`src/rtl/uart_tx_buffered.sv`:
```
// -----------------------------------------------------------------------------
// uart_tx_buffered
//   8N1 UART transmitter with an internal byte FIFO. Core logic pushes bytes,
//   the block serialises them LSB first at BIT_RATE onto the TxD pin. Frames
//   queued back to back go out with no idle gap between them.
//
// Parameters
//   CLOCK_FREQ   system clock frequency in Hz
//   BIT_RATE     serial bit rate; CLOCK_FREQ/BIT_RATE clocks per bit (>= 2)
//   BUFFER_SIZE  FIFO depth in bytes (power of two, >= 2)
//
// Ports
//   clk       in   system clock, rising edge
//   reset     in   asynchronous active-low reset
//   wr_en     in   push wr_data into the FIFO this cycle
//   wr_data   in   byte to transmit (ignored when wr_en is low)
//   full      out  FIFO holds BUFFER_SIZE bytes
//   empty     out  FIFO holds no bytes
//   count     out  bytes queued, excluding the byte currently on the wire
//   overflow  out  sticky: a write arrived while full
//   clr_ovf   in   clears overflow; wins over a same-cycle set
//   busy      out  a frame (start..stop) is on the wire
//   tx        out  serial line, idle high, registered
// -----------------------------------------------------------------------------
module uart_tx_buffered #(
   parameter int CLOCK_FREQ  = 100000000,
   parameter int BIT_RATE    = 115200,
   parameter int BUFFER_SIZE = 16
) (
   input  logic                         clk,
   input  logic                         reset,
   input  logic                         wr_en,
   input  logic [7:0]                   wr_data,
   output logic                         full,
   output logic                         empty,
   output logic [$clog2(BUFFER_SIZE):0] count,
   output logic                         overflow,
   input  logic                         clr_ovf,
   output logic                         busy,
   output logic                         tx
);

   localparam int CLKS_PER_BIT = CLOCK_FREQ / BIT_RATE;
   localparam int AW           = $clog2(BUFFER_SIZE);
   localparam int CW           = AW + 1;
   localparam int BW           = $clog2(CLKS_PER_BIT);

   localparam logic [BW-1:0] BAUD_LAST = BW'(CLKS_PER_BIT - 1);
   localparam logic [CW-1:0] DEPTH     = CW'(BUFFER_SIZE);

   typedef enum logic [1:0] {
      S_IDLE,
      S_START,
      S_DATA,
      S_STOP
   } state_e;

   // FIFO state
   logic [7:0]    mem_q [BUFFER_SIZE];
   logic [AW-1:0] wr_ptr_q, wr_ptr_d;
   logic [AW-1:0] rd_ptr_q, rd_ptr_d;
   logic [CW-1:0] count_q, count_d;
   logic          full_q, full_d;
   logic          empty_q, empty_d;
   logic          overflow_q, overflow_d;

   // Serialiser state
   state_e        state_q, state_d;
   logic [BW-1:0] baud_q, baud_d;
   logic [2:0]    bit_idx_q, bit_idx_d;
   logic [7:0]    shift_q, shift_d;
   logic          tx_q, tx_d;
   logic          busy_q, busy_d;

   logic          push;
   logic          pop;
   logic          baud_last;

   // NOTE: every signal assigned in this block gets a default first, so no
   // path leaves it unassigned and no latch is inferred.
   always_comb begin
      // Acceptance uses registered full: a write while full is dropped even
      // if the serialiser frees a slot in the same cycle.
      push       = wr_en && !full_q;
      pop        = 1'b0;
      baud_last  = (baud_q == BAUD_LAST);

      state_d    = state_q;
      baud_d     = baud_q;
      bit_idx_d  = bit_idx_q;
      shift_d    = shift_q;

      case (state_q)
         S_IDLE: begin
            if (!empty_q) begin
               pop     = 1'b1;
               shift_d = mem_q[rd_ptr_q];
               baud_d  = '0;
               state_d = S_START;
            end
         end
         S_START: begin
            if (baud_last) begin
               baud_d    = '0;
               bit_idx_d = '0;
               state_d   = S_DATA;
            end else begin
               baud_d = baud_q + BW'(1);
            end
         end
         S_DATA: begin
            if (baud_last) begin
               baud_d  = '0;
               shift_d = {1'b0, shift_q[7:1]};
               if (bit_idx_q == 3'd7) begin
                  state_d = S_STOP;
               end else begin
                  bit_idx_d = bit_idx_q + 3'd1;
               end
            end else begin
               baud_d = baud_q + BW'(1);
            end
         end
         S_STOP: begin
            if (baud_last) begin
               baud_d = '0;
               // Chain straight into the next frame when more data is queued.
               if (!empty_q) begin
                  pop     = 1'b1;
                  shift_d = mem_q[rd_ptr_q];
                  state_d = S_START;
               end else begin
                  state_d = S_IDLE;
               end
            end else begin
               baud_d = baud_q + BW'(1);
            end
         end
         default: state_d = S_IDLE;
      endcase

      // Pop only happens when non-empty and push only when not full, so the
      // count never under/overflows and the pointers wrap naturally.
      wr_ptr_d   = push ? wr_ptr_q + AW'(1) : wr_ptr_q;
      rd_ptr_d   = pop  ? rd_ptr_q + AW'(1) : rd_ptr_q;
      count_d    = count_q + CW'(push) - CW'(pop);
      full_d     = (count_d == DEPTH);
      empty_d    = (count_d == '0);
      overflow_d = clr_ovf ? 1'b0 : (overflow_q || (wr_en && full_q));

      // tx and busy are computed from the current state and registered, so
      // the pin changes one cycle after the state and is glitch free.
      case (state_q)
         S_START: tx_d = 1'b0;
         S_DATA:  tx_d = shift_q[0];
         default: tx_d = 1'b1;
      endcase
      busy_d = (state_q != S_IDLE);
   end

   // NOTE: sequential state uses non-blocking assignments only, so every
   // flop samples the values from before the edge regardless of block order.
   always_ff @(posedge clk or negedge reset) begin
      if (!reset) begin
         wr_ptr_q   <= '0;
         rd_ptr_q   <= '0;
         count_q    <= '0;
         full_q     <= 1'b0;
         empty_q    <= 1'b1;
         overflow_q <= 1'b0;
         state_q    <= S_IDLE;
         baud_q     <= '0;
         bit_idx_q  <= '0;
         shift_q    <= '0;
         tx_q       <= 1'b1;
         busy_q     <= 1'b0;
      end else begin
         wr_ptr_q   <= wr_ptr_d;
         rd_ptr_q   <= rd_ptr_d;
         count_q    <= count_d;
         full_q     <= full_d;
         empty_q    <= empty_d;
         overflow_q <= overflow_d;
         state_q    <= state_d;
         baud_q     <= baud_d;
         bit_idx_q  <= bit_idx_d;
         shift_q    <= shift_d;
         tx_q       <= tx_d;
         busy_q     <= busy_d;
      end
   end

   // NOTE: the byte storage has no reset; a slot is only read after it has
   // been written, which the count guarantees, so its power-up value is moot.
   always_ff @(posedge clk) begin
      if (push) begin
         mem_q[wr_ptr_q] <= wr_data;
      end
   end

   assign full     = full_q;
   assign empty    = empty_q;
   assign count    = count_q;
   assign overflow = overflow_q;
   assign busy     = busy_q;
   assign tx       = tx_q;

endmodule

```
`config.mk`:
```
export PLATFORM = asap7
export DESIGN_NAME = uart_tx_buffered
export DESIGN_NICKNAME = d
export VERILOG_FILES = /design/src/rtl/uart_tx_buffered.sv
export SDC_FILE = /design/constraint.sdc
export NUM_CORES = 1
export LEC_CHECK = 0
export BUFFER_PORTS_ARGS = -buffer_cell BUFx2_ASAP7_75t_R
export CORE_ASPECT_RATIO = 1.5
export CORE_UTILIZATION = 35
export CORNER = WC
export CTS_CLUSTER_DIAMETER = 30
export CTS_CLUSTER_SIZE = 25
export DETAILED_ROUTE_END_ITERATION = 12
export HOLD_SLACK_MARGIN = 5.0
export PLACE_DENSITY = 0.55
export SLEW_MARGIN = 5
export SYNTH_ARGS = -nofsm -noshare
export SYNTH_HDL_FRONTEND = slang
export SYNTH_SLANG_ARGS = --single-unit
export TNS_END_PERCENT = 30
```
`constraint.sdc`:
```
# times in ps, capacitances in fF
create_clock -name clk -period 880 [get_ports clk]
set_clock_uncertainty 5 [all_clocks]
set_input_delay 132 -clock clk [delete_from_list [all_inputs] [get_ports clk]]
set_output_delay 132 -clock clk [all_outputs]
set_load 1 [all_outputs]
```
`asap7_excerpts/config.mk`:
```
# Some lines of asap7/config.mk
# The design's config.mk overrides what is set with ?=.
export DONT_USE_CELLS          = *x1p*_ASAP7* *xp*_ASAP7*
export DONT_USE_CELLS          += SDF* ICG*
export MIN_ROUTING_LAYER       ?= M2
export MIN_CLK_ROUTING_LAYER   ?= M4
export MAX_ROUTING_LAYER       ?= M7
```
`asap7_excerpts/tech.lef`:
```
# Some lines of asap7/lef/asap7_tech_1x_201209.lef
LAYER M2
  TYPE ROUTING ;
  DIRECTION HORIZONTAL ;
  WIDTH 0.018 ;
  PITCH 0.045 0.036 ;
END M2
LAYER M3
  TYPE ROUTING ;
  DIRECTION VERTICAL ;
  PITCH 0.036 ;
  WIDTH 0.018 ;
END M3
LAYER M4
  TYPE ROUTING ;
  DIRECTION HORIZONTAL ;
  PITCH 0.048 ;
  WIDTH 0.024 ;
END M4
LAYER M5
  TYPE ROUTING ;
  DIRECTION VERTICAL ;
  PITCH 0.048 ;
  WIDTH 0.024 ;
END M5
LAYER M6
  TYPE ROUTING ;
  DIRECTION HORIZONTAL ;
  PITCH 0.064 ;
  WIDTH 0.032 ;
END M6
LAYER M7
  TYPE ROUTING ;
  DIRECTION VERTICAL ;
  PITCH 0.064 ;
  WIDTH 0.032 ;
  TYPE ROUTING ;
  DIRECTION VERTICAL ;
END M7
# Some lines of asap7/lef/asap7sc7p5t_28_R_1x_220121a.lef
SITE asap7sc7p5t
  CLASS CORE ;
  SIZE 0.054 BY 0.270 ;
END asap7sc7p5t
```
`asap7_excerpts/setRC.tcl`:
```
# Some lines of asap7/setRC.tcl
# Resistance in kohm and capacitance in fF, per um of wire. Final timing uses extracted values instead.
set_layer_rc -layer M2 -resistance 4.62311E-02 -capacitance 1.84542E-01
set_layer_rc -layer M3 -resistance 3.63251E-02 -capacitance 1.53955E-01
set_layer_rc -layer M4 -resistance 2.03083E-02 -capacitance 1.89434E-01
set_layer_rc -layer M5 -resistance 1.93005E-02 -capacitance 1.71593E-01
set_layer_rc -layer M6 -resistance 1.18619E-02 -capacitance 1.76146E-01
set_layer_rc -layer M7 -resistance 1.25311E-02 -capacitance 1.47030E-01
set_wire_rc -signal -resistance 3.23151E-02 -capacitance 1.73323E-01
set_wire_rc -clock -resistance 5.13971E-02 -capacitance 1.44549E-01
```
`asap7_excerpts/cells.lib`:
```
/* Parts of the Liberty data used for synthesis and timing (excerpt, values as in the source). It
   holds, for a selection of cell families, the type with the most instances after synthesis (run
   1). It also covers part of the worst setup path after layout (run 1). Some of that path's arcs
   have their delay table, with only the index points near the path's slews and loads. Of an arc's
   conditions, only those that set its delay on the path are kept. All files have the units and
   conditions of the first. Everything else is left out. */
/* asap7/lib/NLDM/asap7sc7p5t_AO_RVT_SS_nldm_211120.lib.gz */
library (asap7sc7p5t_AO_RVT_SS_nldm_211120) {
  delay_model : table_lookup;
  capacitive_load_unit (1,ff);
  leakage_power_unit : "1pW";
  time_unit : "1ps";
  voltage_unit : "1V";
  input_threshold_pct_fall : 50;
  input_threshold_pct_rise : 50;
  nom_temperature : 100;
  nom_voltage : 0.63;
  output_threshold_pct_fall : 50;
  output_threshold_pct_rise : 50;
  slew_lower_threshold_pct_fall : 10;
  slew_lower_threshold_pct_rise : 10;
  slew_upper_threshold_pct_fall : 90;
  slew_upper_threshold_pct_rise : 90;
  operating_conditions (PVT_0P63V_100C) {
    process : 1;
    temperature : 100;
    voltage : 0.63;
  }
  cell (AO21x1_ASAP7_75t_R) {
    area : 0.08748;
    leakage_power () {
      value : 1595.57;
    }
    pin (Y) {
      direction : output;
      function : "(A1 * A2) + (B)";
      max_capacitance : 46.08;
    }
    pin (A1) {
      direction : input;
      capacitance : 0.514506;
    }
    pin (A2) {
      direction : input;
      capacitance : 0.528252;
    }
    pin (B) {
      direction : input;
      capacitance : 0.529141;
    }
  }
}
/* asap7/lib/NLDM/asap7sc7p5t_INVBUF_RVT_SS_nldm_220122.lib.gz */
library (asap7sc7p5t_INVBUF_RVT_SS_nldm_211120) {
  lu_table_template (delay_template_7x7_x1) {
    variable_1 : input_net_transition;
    variable_2 : total_output_net_capacitance;
  }
  cell (INVx1_ASAP7_75t_R) {
    area : 0.04374;
    pin (Y) {
      direction : output;
      function : "!A";
      max_capacitance : 46.08;
      timing () {
        related_pin : "A";
        timing_sense : negative_unate;
        timing_type : combinational;
        cell_rise (delay_template_7x7_x1) {
          index_1 ("20, 40, 80, 160, 320");
          index_2 ("0.72, 1.44");
          values ( \
            "15.21, 20.0288", \
            "20.1677, 26.8262", \
            "26.7299, 36.0015", \
            "35.0102, 47.861", \
            "45.5214, 63.2034" \
          );
        }
      }
    }
    pin (A) {
      direction : input;
      capacitance : 0.578766;
    }
  }
}
/* asap7/lib/NLDM/asap7sc7p5t_SEQ_RVT_SS_nldm_220123.lib */
library (asap7sc7p5t_SEQ_RVT_SS_nldm_220123) {
  cell (DFFHQNx1_ASAP7_75t_R) {
    area : 0.2916;
    leakage_power () {
      value : 3148.24;
    }
    pin (QN) {
      direction : output;
      function : "IQN";
      max_capacitance : 46.08;
    }
    pin (CLK) {
      direction : input;
      capacitance : 0.446638;
    }
    pin (D) {
      direction : input;
      capacitance : 0.524726;
    }
    ff (IQN,IQNN) {
      clocked_on : "CLK";
      next_state : "!D";
    }
  }
}
/* asap7/lib/NLDM/asap7sc7p5t_SIMPLE_RVT_SS_nldm_211120.lib.gz */
library (asap7sc7p5t_SIMPLE_RVT_SS_nldm_211120) {
  lu_table_template (delay_template_7x7_x1) {
    variable_1 : input_net_transition;
    variable_2 : total_output_net_capacitance;
  }
  cell (AND4x2_ASAP7_75t_R) {
    area : 0.11664;
    pin (Y) {
      direction : output;
      function : "(A * B * C * D)";
      max_capacitance : 92.16;
      timing () {
        related_pin : "A";
        timing_sense : positive_unate;
        timing_type : combinational;
        cell_rise (delay_template_7x7_x1) {
          index_1 ("10, 20");
          index_2 ("1.44, 2.88");
          values ( \
            "49.1332, 56.5801", \
            "51.4875, 58.9017" \
          );
        }
      }
    }
    pin (A) {
      direction : input;
      capacitance : 0.551918;
    }
    pin (B) {
      direction : input;
      capacitance : 0.510145;
    }
    pin (C) {
      direction : input;
      capacitance : 0.506516;
    }
    pin (D) {
      direction : input;
      capacitance : 0.524189;
    }
  }
  cell (FAx1_ASAP7_75t_R) {
    area : 0.20412;
    pin (CON) {
      direction : output;
      function : "(!A * !B) + (!A * !CI) + (!B * !CI)";
      max_capacitance : 46.08;
      timing () {
        related_pin : "CI";
        timing_sense : negative_unate;
        timing_type : combinational;
        when : "(!A * B)";
        cell_rise (delay_template_7x7_x1) {
          index_1 ("10, 20");
          index_2 ("0.72, 1.44, 2.88");
          values ( \
            "29.31, 38.8267, 57.3897", \
            "32.0129, 41.5366, 60.1928" \
          );
        }
      }
    }
    pin (SN) {
      direction : output;
      function : "(A * B * !CI) + (A * !B * CI) + (!A * B * CI) + (!A * !B * !CI)";
      max_capacitance : 46.08;
    }
    pin (A) {
      direction : input;
      capacitance : 1.68142;
    }
    pin (B) {
      direction : input;
      capacitance : 1.83977;
    }
    pin (CI) {
      direction : input;
      capacitance : 1.3961;
    }
  }
  cell (NAND2x1_ASAP7_75t_R) {
    area : 0.08748;
    leakage_power () {
      value : 1019.9;
    }
    pin (Y) {
      direction : output;
      function : "(!A) + (!B)";
      max_capacitance : 46.08;
    }
    pin (A) {
      direction : input;
      capacitance : 0.924899;
    }
    pin (B) {
      direction : input;
      capacitance : 0.924444;
    }
  }
  cell (XNOR2x2_ASAP7_75t_R) {
    area : 0.16038;
    pin (Y) {
      direction : output;
      function : "(A * B) + (!A * !B)";
      max_capacitance : 92.16;
      timing () {
        related_pin : "A";
        timing_sense : negative_unate;
        timing_type : combinational;
        when : "!B";
        cell_fall (delay_template_7x7_x1) {
          index_1 ("10, 20, 40, 80");
          index_2 ("1.44, 2.88, 5.76");
          values ( \
            "52.5217, 58.1019, 67.1152", \
            "55.9613, 61.532, 70.52", \
            "62.1239, 67.681, 76.6786", \
            "70.9354, 76.5282, 85.5282" \
          );
        }
      }
    }
    pin (A) {
      direction : input;
      capacitance : 0.902191;
    }
    pin (B) {
      direction : input;
      capacitance : 0.858791;
    }
  }
}
```
# The excerpt's cells in the synthesized netlist (run 1)
# synth_cells_by_type
cell_type	n	total_area_um2
DFFHQNx1	128	37.325
NAND2x1	116	10.148
AO21x1	115	10.060
INVx1	87	3.805
XNOR2x2	13	2.085
AND4x2	2	0.233
FAx1	1	0.204
other types (30)	458	56.439
total	920	120.300

# Slew, load and delay along the final worst setup path (run 1)
# With extracted wires. A load is pins plus wire; the timer also models wire resistance, so a delay can differ from the table's value at that load.
# layout_launch
path_kind	reg2reg
launch_clk_at_ps	113.2
# layout_path_arcs
cell_type	pins	edges	wire_delay_in_ps	in_slew_ps	output_load_fF	arc_delay_ps
DFFASRHQNx1	CLK->QN	rise->fall	0.0	18.7	5.34	126.1
INVx1	A->Y	fall->rise	0.9	86.1	0.95	30.3
AND5x2	C->Y	rise->rise	0.1	36.5	2.67	67.1
AO21x2	A2->Y	rise->rise	0.5	35.1	3.49	46.5
AND2x2	B->Y	rise->rise	0.6	33.4	2.70	41.9
XNOR2x2	A->Y	rise->fall	0.3	27.9	1.36	58.1
OR2x2	B->Y	fall->fall	0.1	18.4	1.43	38.3
FAx1	CI->CON	fall->rise	0.1	18.5	1.48	41.7
INVx1	A->Y	rise->fall	0.1	76.4	1.67	33.2
OR4x1	B->Y	fall->fall	0.1	35.7	0.49	57.4
AND2x2	A->Y	fall->fall	0.0	20.3	0.89	33.2
XNOR2x2	B->Y	fall->fall	0.1	12.6	1.92	43.5
INVx1	A->Y	fall->rise	0.1	21.4	0.67	15.2
AND4x2	A->Y	rise->rise	0.1	16.4	0.66	46.6
# layout_capture
arrival_time_ps	795.2
t_required_ps	953.4
slack_ps	158.2

==> results of run 1 <==
## cell usage in the layout (no fill, tap or decap), types with 26 or more instances in the layout
cell type    instances
BUFx2               28
TIEHIx1             41
OR3x1               26
AO21x1             115
OA21x2              84
INVx1               87
AND2x2              31
OA211x2             61
DFFASRHQNx1         41
NOR2x1              57
DFFHQNx1           128
NAND2x1            116
## sequential cells by signal, indices dropped and copies added (netlist names)
signal,count
rd_ptr_q,4
count,5
mem_q,128
tx,1
baud_q,10
state_q,2
bit_idx_q,3
shift_q,8
full,1
overflow,1
wr_ptr_q,4
empty,1
busy,1
## per-stage QoR
| stage | utilization [%] | cells |
|---|---|---|
| 2_1_floorplan | - | 960 |
| 5_1_grt | 38.77 | 1113 |
| 6_report | 38.77 | 1113 |
| 4_1_cts | 38.64 | 1112 |
| 3_3_place_gp | 36.63 | 1082 |
| 3_5_place_dp | 36.63 | 1082 |
## per-layer routing
layer / wire, um / global-route usage (%)
M2: 961 / 15.08
M5: 42 / 1.821
M6: 0 / 0
M3: 1352 / 15.91
M7: 0 / 0
M4: 113 / 1.620
## worst paths after layout
path / depth (start not counted) / start / to / slack, ps
max in group asynchronous: 2 / reset / tx / 630
max: 13 / baud_q[8] / empty / 158
min reg2reg: 1 / shift_q[2] / shift_q[2] / 78
min: 2 / clr_ovf / overflow / 21
max reg2reg: 13 / baud_q[8] / empty / 158
min in group asynchronous: 1 / reset / baud_q[9] / 33
## cell families (layout without fill, tap and decap cells)
kind of cell	after synthesis	count (layout)	share of synthesized area (%)
AND/OR/NAND/NOR	277	277	20.82
AO/OA/AOI/OAI	299	299	25.38
flip-flops	169	169	43.95
adder cells (fa/ha/maj)	1	1	0.1697
XOR/XNOR	15	15	2.012
other	1	41	0.03636
buffers and inverters	158	145	7.635
## cell usage after synthesis, types with 2 or more instances
library cell / number / area (um^2)
DFFASRHQNx1: 41 / 15.54
AND2x2: 31 / 2.712
OR2x4: 3 / 0.3499
BUFx3: 11 / 0.9623
OA21x2: 84 / 8.573
AOI21x1: 2 / 0.2333
AND4x1: 4 / 0.4082
OA211x2: 61 / 7.115
AND3x1: 20 / 1.750
AO21x1: 115 / 10.06
NOR2x1: 57 / 4.986
XNOR2x2: 13 / 2.085
DFFHQNx1: 128 / 37.32
AO221x1: 2 / 0.2916
NAND2x1: 116 / 10.15
OR3x1: 26 / 2.274
AO32x1: 4 / 0.4666
INVx1: 87 / 3.805
OAI22x1: 4 / 0.5832
OR2x2: 3 / 0.2624
OAI21x1: 22 / 2.566
BUFx2: 59 / 4.301
AO22x1: 3 / 0.3937
OR4x1: 8 / 0.8165
OR5x1: 3 / 0.3499
AND4x2: 2 / 0.2333
## critical path, cell delays in order (launching register included)
cell and delay [ps]:
DFFASRHQNx1 126, INVx1 30, AND5x2 67, AO21x2 47, AND2x2 42, XNOR2x2 58, OR2x2 38, FAx1 42
INVx1 33, OR4x1 57, AND2x2 33, XNOR2x2 44, INVx1 15, AND4x2 47
## layout make-up
cell class / instances / share of cell area [%]
tap: 166 / 3.698
sequential: 169 / 40.39
inverter: 87 / 2.907
clock inverter: 1 / 0.05570
multi-input combinational: 592 / 44.47
timing repair buffer: 28 / 1.983
tie: 41 / 1.370
clock buffer: 29 / 5.124
## report_power, final
group          internal, uW  total (uW)  leakage, uW  switching [uW]
clock                   123         193        0.142            69.9
sequential              308         360        0.504            51.1
combinational           152         263        0.855             110
==> run_results.csv, run 1 <==
group,metric,value,unit
placement,gp_congestion,0.5462,
clock_tree,cts_max_level,4,
routing,drt_iter0_drc,170,
timing,setup_violations,0,
timing,period_minus_slack,721.8,ps
synth,syn_area,120.3,um^2
min_path,hold_class,"in2reg",
synth,ys_ff_latch,169,
clock_tree,postCtsSetupBuffers,0,
setup_path,cp-start-kind,"flip-flop",
floorplan,start_util,35.63,%
placement,io_buffers,21,
placement,placed_area,123.7,um^2
timing,rsz0062_at_grt,"no",
routing,wire_per_inst,2.219,um
clock_tree,cts_root_buf,"BUFx8",
setup_path,required,953,ps
setup_path,arrival,795,ps
global_route,grt_pass1_vias,6907,
routing,firstDrtPassIters,4,
routing,ant_nets,0,
placement,dp_slack,164.2,ps
global_route,grt_usage,7.136,%
floorplan,fp.dieH,24.71,um
layout,n_antenna_cell,0,
timing,slew-limit-headroom,20.17,%
synth,seq_area_frac_synth,43.95,%
routing,route.detailed.drc,0,
pwr,p_per_area,6230,mW/mm^2
floorplan,rows,83,
floorplan,ios,22,
layout,fin_nets,949,
setup_path,end_kind,"flip-flop",
clock_tree,cts_made_buffers,17,
setup_path,crit_path_max_fanout,7,
layout,drive_gt1_share,27.56,%
global_route,grt_max_degree,99,
layout,fillers,1622,
pwr,vdd_drop_max,0.002092,V
clock_tree,clkTransAtPathRegs,19,ps
layout,final_area,130.9,um^2
floorplan,fp.dieW,17.14,um
clock_tree,cts_sinks,169,
floorplan,core,337.6,um^2
setup_path,critPathKind,"reg2reg",
synth,synth.distinct_cells,37,
pwr,power,815.4,uW
synth,synth_cells,920,
timing,maxSlewViolCount,0,
clock_tree,insertion_delay,115,ps
floorplan,die_area,423.4,um^2
timing,fin_ws,158.2,ps
timing,finalHoldViolations,0,
routing,viasPerCell,6.930,
clock_tree,cts_resized,0,
synth,ys.flop_type,"DFFHQNx1",
timing,maxClockFrequency,1385,MHz
clock_tree,clock_path_buffers,2,
timing,tightest_slew,255.4,ps
routing,vias,7713,
run_status,outcome,"completed",
clock_tree,cts_hold_buf,0,
synth,ys_warn_count,1,
layout,seqCellArea,52.87,um^2
synth,avgSynthCellArea,0.1308,um^2
layout,area_growth,8.799,%
clock_tree,cts_tree,"built",
routing,wl,2470,um
timing,fin_crit_sh,82.02,%
timing,holdWs,20.93,ps
flow_run,cap_viol_max_count,0,
timing,fin_tns_setup,0,ps
placement,place_hpwl,1636,um
synth,async_flop_share,24.26,%
global_route,grt_overflow,0,
layout,multi_input_comb_area,58.20,um^2
global_route,grt_pass1_wl,3774,um
pwr,p_leak,1.501,uW
(Power assumes the default switching activity.)
==> inputs of run 2 (changes only) <==
Settings changed: PLACE_DENSITY 0.55 to 0.57.
Clock period 880 ps to 640 ps, I/O delays scaled along.
==> run_results.csv, run 2 (synthesized netlist as in run 1, its figures left out) <==
group,metric,value,unit
global_route,globalRoutem3Util,16.00,%
timing,finalHoldViolations,0,
global_route,grt_pass1_wl,3792,um
setup_path,critPathMostFrequentCell,"INVx1",
global_route,grtUsagem2,15.06,%
floorplan,fp.dieW,17.14,um
setup_path,critPathKind,"reg2reg",
flow_run,cap_viol_max_count,0,
pwr,p_leak,1.569,uW
routing,vias,7841,
floorplan,die_area,423.4,um^2
routing,viasPerCell,6.795,
timing,maxClockFrequency,1552,MHz
layout,fin_cells,1154,
routing,ant_nets,0,
placement,place_hpwl,1688,um
layout,largest-register,"mem_q",
global_route,grt_usage,7.151,%
clock_tree,cts_max_level,4,
setup_path,crit_path_max_fanout,3,
setup_path,slowest_stage,"DFFASRHQNx1",
floorplan,start_util,35.63,%
clock_tree,cts_made_buffers,17,
timing,fin_ws,-4.132,ps
timing,slew-limit-headroom,21.15,%
run_status,outcome,"complete, but fails checks",
layout,fillers,1682,
timing,tightest_slew,252.3,ps
global_route,global_route.usage.m4,1.848,%
setup_path,rr_startpoint,"baud_q[9]",
global_route,grt-busiest-layer,"M3",
placement,placed_cells,1115,
timing,fin_crit_sh,100.6,%
layout,layout_commonest_cell,"DFFHQNx1",
placement,gp_congestion,0.5526,
clock_tree,insertion_delay,115,ps
setup_path,required,714,ps
setup_path,arrival,718,ps
setup_path,crit_family,"simple AND/OR/NAND/NOR gates",
timing,maxSlewViolCount,0,
placement,io_buffers,21,
layout,n_antenna_cell,0,
pwr,power,1154,uW
layout,layout_common_cells,"128 x DFFHQNx1, 116 x NAND2x1, 115 x AO21x1, 87 x INVx1, 84 x OA21x2",
clock_tree,clock_path_buffers,2,
routing,route.detailed.drc,0,
clock_tree,clkTransAtPathRegs,19,ps
global_route,grt_overflow,0,
global_route,grt_pass1_vias,7054,
setup_path,ff2ff_path_depth,13,
routing,wl,2461,um
routing,wire_per_inst,2.133,um
timing,setup_violations,1,
setup_path,cp_slowest_stage_delay,92,ps
setup_path,crit_path_cell_trace,"INVx1, AND5x2, AO21x2, AND2x4, XNOR2x2, OR2x2, FAx1, INVx1, OR4x1, AND2x2, XNOR2x2, INVx1, AND4x2",
global_route,grt_max_degree,58,
routing,firstDrtPassIters,4,
floorplan,core,337.6,um^2
setup_path,worst-path-buf-inv,3,
routing,drt-m2-wl,952,um
timing,rsz0062_at_grt,"yes",
floorplan,ios,22,
floorplan,rows,83,
clock_tree,cts_resized,0,
layout,final_area,134.3,um^2
clock_tree,cts_tree,"built",
min_path,hold_class,"in2async",
pwr,vdd_drop_max,0.004083,V
run_status,violations,"setup timing",
layout,largest_reg_flops,128,
timing,period_minus_slack,644.1,ps
setup_path,reg2reg_slack,-4,ps
clock_tree,cts_root_buf,"BUFx8",
routing,drt_iter0_drc,130,
layout,area_growth,11.67,%
floorplan,fp.dieH,24.71,um
layout,largestRegisters,"mem_q: 128 flops, baud_q: 10 flops, shift_q: 8 flops",
clock_tree,cts_sinks,169,
setup_path,regToRegEndpoint,"empty",
routing,wl_m3,1348,um
placement,placed_area,126.1,um^2
setup_path,end_kind,"flip-flop",
placement,dp_slack,-8.768,ps
routing,dr_wl_m4,121,um
layout,fin_nets,988,
pwr,p_per_area,8588,mW/mm^2
setup_path,cp-start-kind,"flip-flop",
layout,drive_gt1_share,30.57,%
## run 2: cell count changes in the layout (fill, tap and decap cells not counted), sizes merged
| cell | delta |
|---|---|
| BUF | +35 |
| INV | +6 |
## run 2: final cells by class
cell class / instances / area (um^2) / share of cell area, %
multi-input cells: 592 / 58.26 / 43.37
clock inverters: 7 / 0.5540 / 0.4124
inverters: 87 / 3.805 / 2.833
tie cells: 41 / 1.793 / 1.335
flip-flops and latches: 169 / 52.87 / 39.35
clock buffers: 25 / 7.144 / 5.318
well taps: 166 / 4.841 / 3.603
repair buffers: 67 / 5.074 / 3.777
## run 2: worst max-delay path by stage
stage               slack, ps  cells past startpoint  startpoint    end
floorplan                 -34                     13   baud_q[8]  empty
global placement           -6                     13   baud_q[5]  empty
detailed placement         -9                     13   baud_q[5]  empty
CTS                        -1                     13   baud_q[3]  empty
global route              -16                     13   baud_q[9]  empty
finish                     -4                     13   baud_q[9]  empty
## run 2: timing repair
item                                    CTS  global route
gates cloned                              0             0
pin swaps                                 3             1
endpoints found under the hold margin     1             0
endpoints found under the setup margin    2             2
hold buffers                              2             0
setup buffers                             3             2
## run 2: routing by layer
| layer | vias to the layer above | share of wire, % |
|---|---|---|
| M5 | 0 | 1.5 |
| M1 | 3147 | - |
| M2 | 4424 | 39 |
| M7 | - | 0 |
| M6 | 0 | 0 |
| M4 | 26 | 4.9 |
| M3 | 244 | 55 |
## run 2: report_power, final
| group | total (uW) | internal, uW | switching [uW] | leakage [uW] |
|---|---|---|---|---|
| combinational | 369 | 214 | 154 | 0.902 |
| clock | 293 | 190 | 103 | 0.163 |
| sequential | 491 | 423 | 67.5 | 0.504 |
## run 2: worst reg2reg max path: cells and delay by family, from the launching register on
kind            cells  stage delay (ps)
compound gates      1               36
xor+xnor            2               98
buf+inv             3               72
simple gates        6              267
flops               1               92
fa+ha+maj           1               39
## run 2: metrics by stage
stage | hold WS [ps] | TNS (ps) | util [%]
after floorplan | 48.16 | -57.69 | -
after global placement | 76.64 | -6.317 | 37.36
after detailed placement | 77.96 | -8.768 | 37.36
after CTS | 11.54 | -1.487 | 39.75
after global routing | 12.04 | -23.65 | 39.79
final | 9.259 | -4.132 | 39.79
==> inputs of run 3 (changes only) <==
==> constraint.sdc (replaced) <==
# times in ps, capacitances in fF
create_clock -name clk -period 640 [get_ports clk]
set_clock_uncertainty 5 [all_clocks]
set_input_delay 64 -clock clk [delete_from_list [all_inputs] [get_ports clk]]
set_output_delay 64 -clock clk [all_outputs]
set_load 1 [all_outputs]
==> run_results.csv, run 3 (synthesized netlist as in run 1, its figures left out) <==
group,metric,value,unit
clock_tree,clock_path_buffers,2,
routing,drt_iter0_drc,105,
layout,fin_nets,988,
placement,io_buffers,21,
floorplan,die_area,423.4,um^2
timing,period_minus_slack,639.0,ps
layout,largest-register,"mem_q",
routing,route.detailed.drc,0,
floorplan,core,337.6,um^2
timing,slew-limit-headroom,22.77,%
clock_tree,cts_max_level,4,
routing,wl,2471,um
timing,fin_ws,0.9707,ps
timing,fin_crit_sh,99.85,%
timing,tightest_slew,247.1,ps
pwr,p_switching,326.0,uW
placement,gp_congestion,0.5518,
run_status,outcome,"completed",
layout,largestRegisters,"mem_q: 128 flops, baud_q: 10 flops, shift_q: 8 flops",
pwr,p_clk_share,26.7,%
setup_path,critPathKind,"reg2reg",
floorplan,start_util,35.63,%
layout,largest_reg_flops,128,
floorplan,rows,83,
layout,drive_gt1_share,30.57,%
pwr,swShare,27.74,%
setup_path,arrival,719,ps
floorplan,ios,22,
timing,finalHoldViolations,0,
placement,place_hpwl,1677,um
pwr,vdd_drop_max,0.003900,V
layout,fin_cells,1154,
clock_tree,cts_resized,0,
routing,ant_nets,0,
global_route,grt_pass1_wl,3889,um
layout,layout_commonest_cell,"DFFHQNx1",
layout,n_antenna_cell,0,
pwr,p_per_area,8712,mW/mm^2
pwr,combPwrFrac,31.4,%
placement,dp_slack,-8.165,ps
timing,maxClockFrequency,1565,MHz
layout,layout_common_cells,"128 x DFFHQNx1, 116 x NAND2x1, 115 x AO21x1, 87 x INVx1, 84 x OA21x2",
pwr,p_int,847.8,uW
setup_path,crit_path_max_fanout,3,
setup_path,cp-start-kind,"flip-flop",
routing,wire_per_inst,2.141,um
floorplan,fp.dieH,24.71,um
global_route,grt_pass1_vias,7344,
clock_tree,insertion_delay,115,ps
global_route,grt_usage,7.264,%
pwr,p_leak,1.584,uW
timing,setup_violations,0,
flow_run,cap_viol_max_count,0,
routing,viasPerCell,6.831,
clock_tree,clkTransAtPathRegs,19,ps
layout,area_growth,12.16,%
setup_path,required,720,ps
clock_tree,cts_tree,"built",
min_path,hold_class,"in2async",
pwr,pwr-share-seq,41.8,%
placement,placed_cells,1114,
global_route,grt_overflow,0,
floorplan,fp.dieW,17.14,um
routing,firstDrtPassIters,4,
timing,fin_tns_setup,0,ps
clock_tree,cts_sinks,169,
routing,vias,7883,
global_route,grt_max_degree,57,
clock_tree,cts_root_buf,"BUFx8",
setup_path,end_kind,"flip-flop",
clock_tree,cts_made_buffers,17,
timing,maxSlewViolCount,0,
timing,rsz0062_at_grt,"yes",
layout,final_util,39.96,%
[run 3: changes by cell type in the layout (fill, tap and decap cells not counted), sizes merged]
cell	before	now
BUF	92	93
INV	94	93
[run 3: timing repair]
action                                  CTS  global route
setup buffers                             3             1
pin swaps                                 3             1
hold buffers                              4             0
hold endpoints to repair                 26             0
gates cloned                              0             0
endpoints found under the setup margin    2             2
[run 3: path summary, 6_finish.rpt]
check	from	cells past startpoint	end	slack [ps]
min in group clk	wr_en	4	overflow	11
max in group asynchronous	reset	3	shift_q[4]	466
worst max-delay path	baud_q[3]	13	empty	1
worst min register to register	shift_q[2]	1	shift_q[2]	79
worst min-delay path	reset	2	baud_q[4]	3
worst max register to register	baud_q[3]	13	empty	1
[run 3: final cells by class]
| type | count | area [um^2] |
|---|---|---|
| timing repair buffer | 67 | 5.059 |
| sequential | 169 | 52.87 |
| tap | 166 | 4.841 |
| fill | 1675 | 202.7 |
| inverter | 87 | 3.805 |
| tie | 41 | 1.793 |
| clock inverter | 6 | 0.4666 |
| clock buffer | 26 | 7.829 |
| multi-input combinational | 592 | 58.26 |
[run 3: routing by layer]
metal	share of wire, %	global-route usage (%)	routed length (um)
M2	38	15.13	943
M5	1.9	2.075	48
M6	0	0	0
M4	4.7	1.474	117
M3	55	16.35	1361
M7	0	0	0
[run 3: power by group through the flow]
| stage | clock (uW) | sequential, uW | combinational (uW) |
|---|---|---|---|
| CTS | 318 | 492 | 371 |
| detailed placement | 0 | 498 | 367 |
| floorplan | 0 | 488 | 338 |
| finish | 314 | 492 | 370 |
| global placement | 0 | 498 | 365 |
| global route | 325 | 498 | 392 |
[run 3: through the flow]
step / power (uW) / hold slack [ps] / instance area [um^2]
CTS: 1181 / 6.096 / 134.9
finish: 1175 / 3.267 / 134.9
global route: 1215 / 5.203 / 134.9
detailed placement: 865.0 / 74.13 / 126.0
floorplan: 825.5 / 16.16 / 122.1
global placement: 863.2 / 73.33 / 126.0
[run 3: critical path, cell delays in order, from the launching register on]
cell	delay, ps
DFFASRHQNx1	90
AND2x4	35
AND5x2	61
AO21x2	36
AND2x4	30
XNOR2x2	54
OR2x2	39
FAx1	38
INVx1	28
OR4x1	54
AND2x2	34
XNOR2x2	44
INVx1	15
AND4x2	47
